<file path="config.mk">
export PLATFORM = asap7
export DESIGN_NAME = alu_op_sequencer
export DESIGN_NICKNAME = d
export VERILOG_FILES = /design/src/rtl/alu_ctrl_pkg.sv /design/src/rtl/alu_unit_decoder.sv /design/src/rtl/alu_op_sequencer.sv
export SDC_FILE = /design/constraint.sdc
export NUM_CORES = 1
export LEC_CHECK = 0
export BUFFER_PORTS_ARGS = -buffer_cell BUFx3_ASAP7_75t_R
export CORE_MARGIN = 1.5
export CORE_UTILIZATION = 40
export CORNER = BC
export CTS_BUF_LIST = BUFx16f_ASAP7_75t_R
export DETAILED_ROUTE_END_ITERATION = 6
export GPL_ROUTABILITY_DRIVEN = 0
export PLACE_DENSITY = 0.64
export SLEW_MARGIN = 20
export SYNTH_ARGS = -nofsm -noshare
export SYNTH_HDL_FRONTEND = slang
export SYNTH_SLANG_ARGS = --single-unit
</file>
<file path="constraint.sdc">
# times in ps, capacitances in fF
create_clock -name clk -period 216 [get_ports clk]
set_input_delay 10.8 -clock clk [delete_from_list [all_inputs] [get_ports clk]]
set_output_delay 10.8 -clock clk [all_outputs]
set_load 1 [all_outputs]
</file>
<file path="src/rtl/alu_ctrl_pkg.sv">
// Shared types and constants for the ALU command sequencer and its unit decoder.
package alu_ctrl_pkg;

  localparam int FUN_WIDTH = 4;

  localparam logic [1:0] UNIT_ARITH = 2'b00;
  localparam logic [1:0] UNIT_LOGIC = 2'b01;
  localparam logic [1:0] UNIT_CMP   = 2'b10;
  localparam logic [1:0] UNIT_SHIFT = 2'b11;

  typedef enum logic [2:0] {
    ST_IDLE    = 3'd0,
    ST_ISSUE   = 3'd1,
    ST_WAIT    = 3'd2,
    ST_CAPTURE = 3'd3,
    ST_RESP    = 3'd4
  } state_e;

endpackage

</file>
<file path="src/rtl/alu_unit_decoder.sv">
// Maps a unit select plus an active flag onto the four one-hot ALU unit enables.
module alu_unit_decoder
  import alu_ctrl_pkg::*;
(
  input  logic [1:0] unit_sel,
  input  logic       active,
  output logic       arith_en,
  output logic       logic_en,
  output logic       cmp_en,
  output logic       shift_en
);

  // One-hot decode, all enables low when inactive
  always_comb begin
    arith_en = 1'b0;
    logic_en = 1'b0;
    cmp_en   = 1'b0;
    shift_en = 1'b0;
    if (active) begin
      case (unit_sel)
        UNIT_ARITH: arith_en = 1'b1;
        UNIT_LOGIC: logic_en = 1'b1;
        UNIT_CMP:   cmp_en   = 1'b1;
        UNIT_SHIFT: shift_en = 1'b1;
        default:    arith_en = 1'b0;
      endcase
    end else begin
      arith_en = 1'b0;
    end
  end

endmodule

</file>
<file path="src/rtl/alu_op_sequencer.sv">
// Command-level ALU controller: accepts one op, drives the selected unit until its
// registered result is valid, then returns that result over a valid/ready response port.
module alu_op_sequencer
  import alu_ctrl_pkg::*;
#(
  parameter int DATA_WIDTH = 16,
  parameter int OUT_WIDTH  = 16,
  parameter int CMP_WIDTH  = 4,
  parameter int UNIT_LAT   = 1
) (
  input  logic                  clk,
  input  logic                  rst,
  input  logic                  cmd_valid,
  output logic                  cmd_ready,
  input  logic [DATA_WIDTH-1:0] cmd_a,
  input  logic [DATA_WIDTH-1:0] cmd_b,
  input  logic [FUN_WIDTH-1:0]  cmd_fun,
  output logic [DATA_WIDTH-1:0] unit_a,
  output logic [DATA_WIDTH-1:0] unit_b,
  output logic [1:0]            unit_fun,
  output logic                  arith_en,
  output logic                  logic_en,
  output logic                  cmp_en,
  output logic                  shift_en,
  input  logic [OUT_WIDTH-1:0]  arith_res,
  input  logic [OUT_WIDTH-1:0]  logic_res,
  input  logic [OUT_WIDTH-1:0]  shift_res,
  input  logic [CMP_WIDTH-1:0]  cmp_res,
  output logic                  rsp_valid,
  input  logic                  rsp_ready,
  output logic [OUT_WIDTH-1:0]  rsp_data,
  output logic [1:0]            rsp_unit,
  output logic                  busy,
  output logic [15:0]           op_count
);

  state_e                state_q, state_d;
  logic [3:0]            wait_cnt_q, wait_cnt_d;
  logic [DATA_WIDTH-1:0] a_q, a_d, b_q, b_d;
  logic [FUN_WIDTH-1:0]  fun_q, fun_d;
  logic [OUT_WIDTH-1:0]  rsp_data_q, rsp_data_d, unit_out;
  logic [1:0]            rsp_unit_q, rsp_unit_d;
  logic [15:0]           op_count_q, op_count_d;
  logic                  cmd_ready_q, cmd_ready_d;
  logic                  rsp_valid_q, rsp_valid_d;
  logic                  busy_q, busy_d;
  logic                  arith_en_q, logic_en_q, cmp_en_q, shift_en_q;
  logic                  arith_en_d, logic_en_d, cmp_en_d, shift_en_d;
  logic                  dec_active;

  // Result mux over the currently latched unit select
  always_comb begin
    unit_out = '0;
    case (fun_q[3:2])
      UNIT_ARITH: unit_out = arith_res;
      UNIT_LOGIC: unit_out = logic_res;
      UNIT_CMP:   unit_out = OUT_WIDTH'(cmp_res);
      UNIT_SHIFT: unit_out = shift_res;
      default:    unit_out = '0;
    endcase
  end

  // Next-state logic and registered-output precompute
  always_comb begin
    state_d    = state_q;
    wait_cnt_d = wait_cnt_q;
    a_d        = a_q;
    b_d        = b_q;
    fun_d      = fun_q;
    rsp_data_d = rsp_data_q;
    rsp_unit_d = rsp_unit_q;
    op_count_d = op_count_q;
    case (state_q)
      ST_IDLE: begin
        if (cmd_valid && cmd_ready_q) begin
          a_d     = cmd_a;
          b_d     = cmd_b;
          fun_d   = cmd_fun;
          state_d = ST_ISSUE;
        end else begin
          state_d = ST_IDLE;
        end
      end
      ST_ISSUE: begin
        wait_cnt_d = 4'(UNIT_LAT - 1);
        state_d    = (UNIT_LAT == 1) ? ST_CAPTURE : ST_WAIT;
      end
      ST_WAIT: begin
        wait_cnt_d = wait_cnt_q - 4'd1;
        if (wait_cnt_q == 4'd1) begin
          state_d = ST_CAPTURE;
        end else begin
          state_d = ST_WAIT;
        end
      end
      ST_CAPTURE: begin
        rsp_data_d = unit_out;
        rsp_unit_d = fun_q[3:2];
        state_d    = ST_RESP;
      end
      ST_RESP: begin
        if (rsp_ready) begin
          op_count_d = op_count_q + 16'd1;
          state_d    = ST_IDLE;
        end else begin
          state_d = ST_RESP;
        end
      end
      default: state_d = ST_IDLE;
    endcase
    // Outputs are registered, so they are derived from the upcoming state
    cmd_ready_d = (state_d == ST_IDLE);
    rsp_valid_d = (state_d == ST_RESP);
    busy_d      = (state_d != ST_IDLE);
    dec_active  = (state_d == ST_ISSUE) || (state_d == ST_WAIT) || (state_d == ST_CAPTURE);
  end

  alu_unit_decoder u_dec (
    .unit_sel (fun_d[3:2]),
    .active   (dec_active),
    .arith_en (arith_en_d),
    .logic_en (logic_en_d),
    .cmp_en   (cmp_en_d),
    .shift_en (shift_en_d)
  );

  // State and output registers with synchronous reset
  always_ff @(posedge clk) begin
    if (rst) begin
      state_q     <= ST_IDLE;
      wait_cnt_q  <= 4'd0;
      a_q         <= '0;
      b_q         <= '0;
      fun_q       <= '0;
      rsp_data_q  <= '0;
      rsp_unit_q  <= 2'b00;
      op_count_q  <= 16'd0;
      cmd_ready_q <= 1'b0;
      rsp_valid_q <= 1'b0;
      busy_q      <= 1'b0;
      arith_en_q  <= 1'b0;
      logic_en_q  <= 1'b0;
      cmp_en_q    <= 1'b0;
      shift_en_q  <= 1'b0;
    end else begin
      state_q     <= state_d;
      wait_cnt_q  <= wait_cnt_d;
      a_q         <= a_d;
      b_q         <= b_d;
      fun_q       <= fun_d;
      rsp_data_q  <= rsp_data_d;
      rsp_unit_q  <= rsp_unit_d;
      op_count_q  <= op_count_d;
      cmd_ready_q <= cmd_ready_d;
      rsp_valid_q <= rsp_valid_d;
      busy_q      <= busy_d;
      arith_en_q  <= arith_en_d;
      logic_en_q  <= logic_en_d;
      cmp_en_q    <= cmp_en_d;
      shift_en_q  <= shift_en_d;
    end
  end

  assign cmd_ready = cmd_ready_q;
  assign unit_a    = a_q;
  assign unit_b    = b_q;
  assign unit_fun  = fun_q[1:0];
  assign arith_en  = arith_en_q;
  assign logic_en  = logic_en_q;
  assign cmp_en    = cmp_en_q;
  assign shift_en  = shift_en_q;
  assign rsp_valid = rsp_valid_q;
  assign rsp_data  = rsp_data_q;
  assign rsp_unit  = rsp_unit_q;
  assign busy      = busy_q;
  assign op_count  = op_count_q;

endmodule
</file>
## Word level (Yosys, flattened, before mapping)

Index checks and enable logic that the tools add are counted.

- Register bits after elaboration: 84
- Latch bits: 0
- RAM bits: 0
- ROM bits: 0
- Bits of input ports: 92
- Output and inout bits: 75
- Logic and storage cells: 58
- Memories kept: 0

- $add $sub $neg: 2
- $mul: 0
- Div/mod/pow operators: 0
- $lt $le $gt $ge: 0
- Eq/ne operators: 15
- Shift-type cells: 0
- Multiplexer cells: 12
- Bitwise logic cells: 1
- Reduce and logical (&&, ||, !) cells: 12

Operator list:

| kind | count |
|---|---|
| case mux 16 bit (4 select lines) | 1 |
| adder 16 x 1 -> 16 bit, second input constant | 1 |
| case mux 3 bit (5 select lines) | 1 |
| equality test 3 x 2 -> 1 bit, second input constant | 4 |
| equality test 2 bit, second input constant | 4 |
| two-way mux 4 bit | 2 |
| case mux 4 bit (2 select lines) | 1 |
| equality test 3 x 1 -> 1 bit, second input constant | 2 |
| equality test 3 bit, second input constant | 2 |
| logical NOT 3 bit | 2 |
| two-way mux 1 bit | 6 |
| equality test 2 x 1 -> 1 bit, second input constant | 2 |
| equality test 4 x 1 -> 1 bit, second input constant | 1 |
| logical NOT 2 bit | 2 |
| AND reduction 2 bit | 2 |
| subtractor 4 x 1 -> 4 bit, second input constant | 1 |
| two-way mux 3 bit | 1 |
| nonzero test 3 bit | 1 |
| logical OR 1 bit | 2 |
| nonzero test 2 bit | 1 |
| OR reduction 2 bit | 1 |
| logical AND 1 bit | 1 |
| inverter 1 bit | 1 |

## Depth between registers and ports, before layout

Gate-level depths: netlist (run 1).

- Depth after elaboration: 8
- Mapped depth: 7
- Mapped depth without buffers: 4

## Cells and area by module

A second synthesis (run 1) with hierarchy kept.

- Cell total of the unflattened synthesis: 483
- Area, all modules: 59.778 sq um

Modules (own cells, without submodules):

| module | times used | cells each | area an instance (sq um) | seq. area each (sq um) |
|---|---|---|---|---|
| alu_op_sequencer | 1 | 477 | 59.268 | 24.203 |
| alu_unit_decoder | 1 | 6 | 0.510 | 0.000 |

## Least setup slack after synthesis (run 1)

No wires, ideal clock.

- Kind: reg-to-reg
- Start: reg state_q[0]
- End: reg a_q[15] (netlist: unit_a[15])
- Library setup time: 10.1 ps
- Arrival: 169.1 ps
- Required time: 205.9 ps
- Slack: 36.8 ps
- Cell stages (with the launch flop): 8
- Path buffers: 3
- Clock period less this slack: 179.2 ps
- Path through: DFFHQNx1 BUFx6f NAND2x2 OR4x1 BUFx6f BUFx6f OR2x2 OA211x2

- Word-level cells in the longest chain between the ends: 2

Ends and longest elaborated chain:

| item | line | text |
|---|---|---|
| start, declared | alu_op_sequencer.sv:37 | `state_e state_q, state_d;` |
| start signal, assigned | alu_op_sequencer.sv:146 | `state_q <= state_d;` |
| logical NOT 3 bit | alu_op_sequencer.sv:73 | `case (state_q)` |
| AND reduction 2 bit (no source line) | - |  |
| end signal, assigned | alu_op_sequencer.sv:132 | `a_q <= '0;` |
| end signal, assigned | alu_op_sequencer.sv:148 | `a_q <= a_d;` |
| end, declared | alu_op_sequencer.sv:39 | `logic [DATA_WIDTH-1:0] a_q, a_d, b_q, b_d;` |

No other way between the ends.
A chain may end at the register's enable or synchronous reset.

## Worst setup path in the final report (run 1)

- Start: reg state_q[1]
- End: reg b_q[7] (netlist: unit_b[7])

- Word-level cells in the longest chain between the ends: 2

Ends and longest elaborated chain:

| item | line | text |
|---|---|---|
| logical NOT 3 bit | alu_op_sequencer.sv:73 |  |
| AND reduction 2 bit (no source line) | - |  |
| end signal, assigned | alu_op_sequencer.sv:133 | `b_q <= '0;` |
| end signal, assigned | alu_op_sequencer.sv:149 | `b_q <= b_d;` |
| end, declared | alu_op_sequencer.sv:39 |  |

No other way between the ends.

==> metrics.md, run 1 <==
| Metric | Value |
|---|---|
| Post-Place Cells | 711 |
| Worst Setup SP | state_q[1] |
| Tightest Pin Transition | around 80 ps |
| Worst hold slack | around 1.4 ps |
| Synthesized flop and latch total | 83 |
| Yosys cell types | 27 |
| Chip width | 15.1 µm |
| Top-count cell post-synth | INVx1 |
| Startpoint Class | register |
| Final Net Count | 733 |
| Slew Limit Fails | 0 |
| Largest area contributor in the netlist | DFFHQNx1 |
| Synthesized area per cell | 0.122 µm² |
| Multi-input gate area | 27.5 µm² |
| Synth top cells by count | INVx1 (93), DFFHQNx1 (83), OA211x2 (49) |
| Worst Setup EP | unit_b[7] |
| Yosys warning count | 1 |
| Worst Clk Skew | 2.92 ps |
| Vias | between 4000 and 5000 |
| Final core occ | between 50% and 60% |
| Final Instance Count excl. Fillers | 734 |
| Area of the die | 228 µm² |
| Largest net degree at the start of global routing | 40 |
| First-pass DRT Iterations | 3 |
| Final wirelength | 1.41 mm |
| Post-DR wirelength/cell | 1.93 µm |
| Largest family of logic cells by synthesized area | compound AO/OA/AOI/OAI gates |
| CTS tree | built |
| Total gr overflow | 0 |
| Crit. End Element | register |
| Prevailing post-synth register cell | DFFHQNx1 |
| Register Area | 24.2 µm² |
| DR WL M4 | 141 µm |
| Global-route wire length before repair | ~2.2 mm |
| CORE AREA | 143 µm² |
| H-tree Lvls | 3 |
| Setup TNS Final | 0 ps |
| Synth top area cells | DFFHQNx1 (41%), OA211x2 (9.8%), INVx1 (7.0%) |
| M3 WL | 568 µm |
| Synth Instances | 478 |
| Fin. Hold Viols | 0 |
| Dpl hpwl | 1.10 mm |
| Hold Path Class | input port to register |
| Layout area overhead | 33.6% |
| Final min period | 185 ps |
| Root buffer cell | BUFx16f |
| Status | completed |
| Port Buffers | 166 |
| Placed instance area | 74.0 µm² |
| DIE HEIGHT | around 15 µm |
| Sink Count | 83 |
| Std-Cell Rows | 44 |
| Antenna Nets Post-Route | 0 |
| Power per cell area | 19900 nW/µm² |
| Fmax | 5.41 GHz |
| Final instance area | 78.0 µm² |
| Effective utilization at floorplan | 40.8% |
| Post-synthesis compound-gate area fraction | 24.5% |
| Clock Path Buffers | 2 |
| R2R cell count | 5 |
| Pre-CTS setup slack | 27.7 ps |
| CP required | 248 ps |
| Gr usage total | 7.50% |
| Sequential area share after synthesis | 41.4% |
| Mapped Nets | 570 |
| Clock Latency Late Sink | between 30 and 40 ps |
| Rel. slew slack | between 70% and 80% |
| Io pins | 167 |
| RSZ-0062 raised after global routing | no |
| Final cycle utilization of the critical path | a little under nine tenths |
| Tot Pwr | ~1.5 mW |
| FILL cells | 768 |
| Worst-path maximum fanout | 31 |
| ANT cells | 0 |
| Clock buffer count from CTS | 9 |
| Ratio of cells with drive above 1 in the final layout | between 50% and 60% |
| DRC | 0 |
| Post-synthesis adder-cell area fraction | 0% |
| R2r endpoint | unit_b[7] |
| Critical path class | register to register |
| Setup violators final | 0 |
| Setup WS post-layout | 31.0 ps |
| VDD IR max | slightly below 0.006 V |
| Vias in the first global route | 4416 |
| Reg2Reg Launch Point | state_q[1] |
| XOR/XNOR Fraction of Synth Area | 0.824% |
| Via density | approximately 6.3 |
| M2 WL | just under 600 µm |
| Share of flip-flops with an asynchronous set or reset | 0% |
| Maxcap violations | 0 |
| Clock transition at path regs | 10 ps |
| Arr. time, crit path | 217 ps |
| DR iter-0 viols | 88 |
| Post-synthesis simple-gate area fraction | 21.7% |
| Netlist area before placement | 58.4 µm² |
| Leakage | 54.8 nW |
| Worst reg2reg setup slack | 31 ps |
| Area share of the largest cell type after synthesis | 41.4% |
| Post-CTS resize count | 0 |
state kept, by name (all words and copies together), names as in the netlist:
signal / cells
rsp_data: 16
rsp_unit: 2
unit_a: 16
state_q: 3
op_count: 16
wait_cnt_q: 4
busy: 1
arith_en: 1
cmp_en: 1
shift_en: 1
logic_en: 1
unit_b: 16
fun_q: 4
cmd_ready: 1
worst min-delay path by stage:
stage | startpoint | end | depth (start not counted)
floorplan | rsp_ready | state_q[2] | 2
global placement | rst | wait_cnt_q[2] | 2
detailed placement | rst | state_q[2] | 2
CTS | arith_res[6] | rsp_data[6] | 3
global route | arith_res[13] | rsp_data[13] | 3
finish | arith_res[6] | rsp_data[6] | 3
cell families after synthesis:
logic type | after synthesis
AND/OR/NAND/NOR | 137
XOR/XNOR | 3
flip-flops | 83
AO/OA/AOI/OAI | 129
buffers and inverters | 126
repair_timing:
action	CTS	global route
setup buffers	0	0
hold buffers	4	3
endpoints found under the hold margin	7	3
area by class of cell:
type / count / area share [%]
Clock buffer: 10 / 4.11
Clock inverter: 6 / 0.448
Inverter: 94 / 5.29
Multi-Input combinational cell: 269 / 35.2
Sequential cell: 83 / 31.0
Tap cell: 88 / 3.29
Timing Repair Buffer: 184 / 20.6
cells in the final DEF, fill, tap and decap left out:
cell,n
BUFx3,175
INVx1,94
DFFHQNx1,83
OA211x2,49
OR2x2,41
OA21x2,26
AND2x2,21
AO21x1,20
AND3x1,17
NAND2x1,13
OR3x1,13
AO22x1,13
OAI21x1,11
OR4x1,10
BUFx16f,10
AOI21x1,9
BUFx2,7
NOR2x1,6
INVx2,5
AND5x1,5
OR5x1,4
AND4x1,4
XNOR2x2,2
BUFx6f,2
NAND2x2,1
NOR3x1,1
AOI211x1,1
XOR2x2,1
NAND3x1,1
INVx3,1
power breakdown:
part	internal, mW	leakage (nW)	switching [mW]
combinational	0.146	37.8	0.0964
clock	0.428	3.46	0.248
sequential	0.621	13.6	0.00994
total	1.20	54.8	0.354
routing by layer:
metal,up-vias,global-route usage (%),share of wire (%)
M4,100,3.45,10
M6,0,0,0
M7,-,0,0
M2,2349,17.5,42
M1,1916,-,-
M3,293,12.6,40
M5,0,3.54,7.6
worst max-delay path, cell delays in order, from the launching register on:
cell and delay (ps):
DFFHQNx1 44, NAND2x2 17, OR4x1 31, BUFx3 28, OR2x2 26, OA211x2 25
No activity file was read; power rests on OpenSTA's default activity.
==> run 2: changes to the inputs <==
--- a/config.mk
+++ b/config.mk
@@ -6,7 +6,7 @@
 export NUM_CORES = 1
 export LEC_CHECK = 0
 export BUFFER_PORTS_ARGS = -buffer_cell BUFx3_ASAP7_75t_R
-export CORE_MARGIN = 1.5
+export CORE_MARGIN = 0.75
 export CORE_UTILIZATION = 40
 export CORNER = BC
 export CTS_BUF_LIST = BUFx16f_ASAP7_75t_R
==> metrics.md, run 2 (synthesis gave the netlist of run 1 again) <==
| Metric | Value |
|---|---|
| Clock buffer count from CTS | 9 (unchanged) |
| Hold Path Class | input port to register |
| Antenna Nets Post-Route | 0 (unchanged) |
| Setup TNS Final | 0 ps (unchanged) |
| Worst-path maximum fanout | 30 (-3.2%) |
| Min-delay src | arith_res[7] |
| Sink Count | 83 (unchanged) |
| Setup violators final | 0 (unchanged) |
| Critical path class | register to register |
| Dpl hpwl | 956 µm (-13%) |
| M2 WL | 521 µm (-13%) |
| Vias | 4630 (-0.60%) |
| Placed instance area | 73.8 µm² (-0.20%) |
| Total gr overflow | 0 (unchanged) |
| Post-CTS resize count | 0 (unchanged) |
| Final cycle utilization of the critical path | 89.0% (+3.3 points) |
| DR WL M4 | 139 µm (-1.4%) |
| RSZ-0062 raised after global routing | no |
| Worst reg2reg setup slack | 24 ps (-7 ps) |
| Most common cell after layout, fill and taps aside | BUFx3 |
| Final min period | 192 ps (+7.19 ps) |
| Ratio of cells with drive above 1 in the final layout | 52.9% (+0.082 points) |
| Status | completed |
| Final Instance Count excl. Fillers | 733 (-0.14%) |
| Post-DR wirelength/cell | 1.76 µm (-8.7%) |
| Crit. End Element | register |
| Rel. slew slack | 73.0% (-1.5 points) |
| Via density | 6.32 (-0.47%) |
| Chip width | 13.6 µm (-9.9%) |
| Port Buffers | 166 (unchanged) |
| Multi-input gate area | 27.5 µm² (unchanged) |
| Clock Path Buffers | 2 (unchanged) |
| DR iter-0 viols | 58 (-34%) |
| Post-Place Cells | 708 (-0.42%) |
| CORE AREA | 143 µm² (unchanged) |
| R2r endpoint | unit_b[4] |
| R2R cell count | 5 (unchanged) |
| Final wirelength | 1.29 mm (-8.8%) |
| Largest net degree at the start of global routing | 61 (+53%) |
| Final instance area | 78.6 µm² (+0.73%) |
| Root buffer cell | BUFx16f |
| Worst Clk Skew | 2.36 ps (-0.559 ps) |
| DIE HEIGHT | 13.6 µm (-9.9%) |
| M3 WL | 546 µm (-3.9%) |
| Hold EP | rsp_data[7] |
| Tightest Pin Transition | 86.5 ps (+4.84 ps) |
| Arr. time, crit path | 225 ps (+8 ps) |
| Global-route wire length before repair | 2.00 mm (-9.9%) |
| ANT cells | 0 (unchanged) |
| Area of the die | 185 µm² (-19%) |
| Maxcap violations | 0 (unchanged) |
| First-pass DRT Iterations | 4 (+1) |
| Layout area overhead | 34.5% |
| Startpoint Class | register |
| Final Net Count | 732 (-0.14%) |
| Effective utilization at floorplan | 40.8% (unchanged) |
| Reg2Reg Launch Point | state_q[1] |
| Final core occ | 54.9% (+0.40 points) |
| Most frequent cells in the layout | BUFx3 (170), INVx1 (93), DFFHQNx1 (83) |
| Fmax | 5.20 GHz (-3.7%) |
| Clock Latency Late Sink | 37 ps (about the same) |
| Io pins | 167 (unchanged) |
| Std-Cell Rows | 44 (unchanged) |
| Worst hold path cell count | 3 (unchanged) |
| DRC | 0 (unchanged) |
| Register Area | 24.2 µm² (unchanged) |
| H-tree Lvls | 3 (unchanged) |
| Gr usage total | 8.54% (+1.0 points) |
| CP required | 249 ps (about the same) |
| VDD IR max | 0.00638 V (+9.9%) |
| FILL cells | 737 (-4.0%) |
| Clock transition at path regs | 10 ps (about the same) |
| Worst hold slack | 1.55 ps (+0.158 ps) |
| Slew Limit Fails | 0 (unchanged) |
| Leakage | 55.3 nW (+0.97%) |
| Vias in the first global route | 4391 (-0.57%) |
| Fin. Hold Viols | 0 (unchanged) |
| CTS tree | built |
| Power per cell area | 20900 nW/µm² (+5.2%) |
-- run 2: critical path: stages (launching register included) --
cell	delay, ps
DFFHQNx1	56
NAND2x2	20
OR4x1	34
BUFx6f	22
OR2x2	22
OA211x2	25
-- run 2: worst max-delay path by stage --
stage | start | endpoint | slack, ps
final | state_q[1] | unit_b[4] | 24
after global routing | state_q[1] | unit_b[3] | 18
after CTS | state_q[1] | unit_b[4] | 26
after detailed placement | state_q[1] | unit_b[4] | 23
after global placement | state_q[1] | unit_b[6] | 28
after floorplan | state_q[0] | unit_a[15] | 37
-- run 2: layer usage --
layer | track usage, % | part of all wire [%]
M2 | 19.3 | 40
M3 | 15.5 | 42
M4 | 3.47 | 11
M5 | 3.67 | 6.3
M6 | 0 | 0
M7 | 0 | 0
-- run 2: layout make-up --
cell class	count	share of cell area [%]
flip-flops and latches	83	30.8
multi-input cells	269	34.9
clock inverters	4	0.352
clock buffers	12	4.90
inverters	94	5.25
repair buffers	183	20.5
well taps	88	3.26
-- run 2: report_power, final --
part	internal (mW)	switching (mW)	total, mW
logic	0.147	0.0950	0.242
clock network	0.510	0.258	0.768
registers	0.621	0.0117	0.633
total	1.28	0.365	1.64
-- run 2: timing repair --
| item | 4_1_cts | 5_1_grt |
|---|---|---|
| setup buffers | 0 | 0 |
| endpoints found under the hold margin | 9 | 3 |
| hold buffers | 6 | 3 |
-- run 2: per-stage QoR --
stage	worst slack [ps]	total power, mW
after global placement	27.5	0.886
after CTS	26.0	1.65
after detailed placement	23.3	0.887
after global routing	17.6	1.68
final	23.9	1.64
after floorplan	36.8	0.794
==> run 3: changes to the inputs <==
--- a/config.mk
+++ b/config.mk
@@ -6,7 +6,7 @@
 export NUM_CORES = 1
 export LEC_CHECK = 0
 export BUFFER_PORTS_ARGS = -buffer_cell BUFx3_ASAP7_75t_R
-export CORE_MARGIN = 0.75
+export CORE_MARGIN = 2
 export CORE_UTILIZATION = 40
 export CORNER = BC
 export CTS_BUF_LIST = BUFx16f_ASAP7_75t_R
==> metrics.md, run 3 (synthesis gave the netlist of run 1 again) <==
| Metric | Value |
|---|---|
| Final cycle utilization of the critical path | 84.3% (-4.7 points) |
| Dpl hpwl | 1.19 mm (+25%) |
| Most common cell after layout, fill and taps aside | BUFx3 |
| Post-Place Cells | 714 (+0.85%) |
| Setup violators final | 0 (unchanged) |
| Final wirelength | 1.54 mm (+19%) |
| Most frequent cells in the layout | BUFx3 (177), INVx1 (93), DFFHQNx1 (83) |
| Placed instance area | 74.3 µm² (+0.63%) |
| ANT cells | 0 (unchanged) |
| Final Instance Count excl. Fillers | 742 (+1.2%) |
| M2 WL | 643 µm (+23%) |
| Worst Clk Skew | 2.78 ps (+0.421 ps) |
| CP peak stage delay | 45 ps (-12 ps) |
| RSZ-0062 raised after global routing | no |
| Setup TNS Final | 0 ps (unchanged) |
| DR iter-0 viols | 161 (+180%) |
| Port Buffers | 166 (unchanged) |
| Hold EP | rsp_data[5] |
| Largest net degree at the start of global routing | 71 (+16%) |
| Clock Latency Late Sink | 38 ps (about the same) |
| Io pins | 167 (unchanged) |
| DRC | 0 (unchanged) |
| Tightest Pin Transition | 82.1 ps (-4.31 ps) |
| Clock buffer count from CTS | 9 (unchanged) |
| Worst reg2reg setup slack | 34 ps (+10 ps) |
| Clock transition at path regs | 9 ps (about the same) |
| DR WL M4 | 163 µm (+17%) |
| Std-Cell Rows | 44 (unchanged) |
| Maxcap violations | 0 (unchanged) |
| Vias in the first global route | 4403 (+0.27%) |
| Root buffer cell | BUFx16f |
| Layout area overhead | 35.3% |
| Fmax | 5.49 GHz (+5.6%) |
| VDD IR max | 0.00849 V (+33%) |
| Sink Count | 83 (unchanged) |
| Tot Pwr | 1.61 mW (-1.9%) |
| Worst-path maximum fanout | 35 (+17%) |
| Startpoint Class | register |
| Via density | 6.30 (-0.30%) |
| Area of the die | 259 µm² (+40%) |
| Post-DR wirelength/cell | 2.07 µm (+18%) |
| Gr usage total | 7.04% (-1.5 points) |
| H-tree Lvls | 3 (unchanged) |
| Final Net Count | 741 (+1.2%) |
| Multi-input gate area | 27.5 µm² (unchanged) |
| Critical path class | register to register |
| R2R cell count | 5 (unchanged) |
| M3 WL | 624 µm (+14%) |
| Worst hold slack | 1.69 ps (+0.135 ps) |
| Chip width | 16.1 µm (+18%) |
| Crit path cell chain | BUFx3 -> AND2x2 -> AND4x1 -> BUFx6f -> OA211x2 |
| Pre-CTS setup slack | 31.2 ps (+7.90 ps) |
| Clock Path Buffers | 2 (unchanged) |
| Fin. Hold Viols | 0 (unchanged) |
| CP required | 244 ps (-5 ps) |
| CORE AREA | 142 µm² (-0.45%) |
| Ratio of cells with drive above 1 in the final layout | 53.5% (+0.65 points) |
| First-pass DRT Iterations | 3 (-1) |
| Final instance area | 79.1 µm² (+0.58%) |
| Min-delay src | arith_res[5] |
| FILL cells | 747 (+1.4%) |
| Effective utilization at floorplan | 41.0% (+0.18 points) |
| Total gr overflow | 0 (unchanged) |
| Hold Path Class | input port to register |
| Antenna Nets Post-Route | 0 (unchanged) |
| Register Area | 24.2 µm² (unchanged) |
| Reg2Reg Launch Point | state_q[0] |
| Rel. slew slack | 74.3% (+1.3 points) |
| Status | completed |
| Worst hold path cell count | 3 (unchanged) |
| DIE HEIGHT | 16.1 µm (+18%) |
| Leakage | 55.9 nW (+0.93%) |
| Power per cell area | 20400 nW/µm² (-2.5%) |
| Arr. time, crit path | 210 ps (-15 ps) |
| Global-route wire length before repair | 2.34 mm (+17%) |
| Final core occ | 55.5% (+0.56 points) |
| Post-CTS resize count | 0 (unchanged) |
| Final min period | 182 ps (-10.1 ps) |
| Vias | 4673 (+0.93%) |
| Slowest cell on the critical path | DFFHQNx1 |
| Crit. End Element | register |
| Slew Limit Fails | 0 (unchanged) |
| CTS tree | built |
| R2r endpoint | unit_b[6] |
| Setup WS post-layout | 34.0 ps (+10.1 ps) |
[run 3: changes by cell type in the layout (fill, tap and decap cells not counted)]
cell     delta
BUFx16f     -1
BUFx2       +3
BUFx3       +7
BUFx6f      -1
INVx2       -1
INVx3       +2
[run 3: layer usage]
layer	up-vias	share of wire [%]	global-route usage, %
M5	2	6.8	3.43
M3	260	41	11.8
M6	0	0	0
M7	-	0	0
M4	82	11	3.89
M2	2397	42	15.7
M1	1932	-	-
[run 3: cell type report]
class | count | share of cell area [%]
Clock buffer | 11 | 4.46
Clock inverter | 5 | 0.461
Inverter | 94 | 5.22
Multi-Input combinational cell | 269 | 34.7
Sequential cell | 83 | 30.6
Tap cell | 88 | 3.25
Timing Repair Buffer | 192 | 21.2
[run 3: worst max-delay path by stage]
stage	end	slack (ps)	cells past startpoint	from
2_1_floorplan	unit_a[15]	37	7	state_q[0]
3_3_place_gp	op_count[8]	34	4	op_count[6]
3_5_place_dp	op_count[8]	31	4	op_count[6]
4_1_cts	op_count[8]	35	4	op_count[6]
5_1_grt	rsp_data[3]	30	4	fun_q[2]
6_report	unit_b[6]	34	5	state_q[0]
[run 3: power breakdown]
group          internal, mW  leakage (nW)  switching (mW)  total [mW]
clock network         0.472          3.83           0.261       0.733
registers             0.621          13.6          0.0101       0.631
logic                 0.149          38.4          0.0988       0.248
[run 3: repair_timing]
action,4_1_cts,5_1_grt
hold buffers,6,6
setup buffers,0,0
endpoints found under the hold margin,9,6
[run 3: critical path: cells and delay by family (launching register included)]
family / cells / cell delay [ps]
buffers and inverters: 2 / 40
flip-flops: 1 / 45
AO/OA/AOI/OAI: 1 / 28
AND/OR/NAND/NOR: 2 / 45
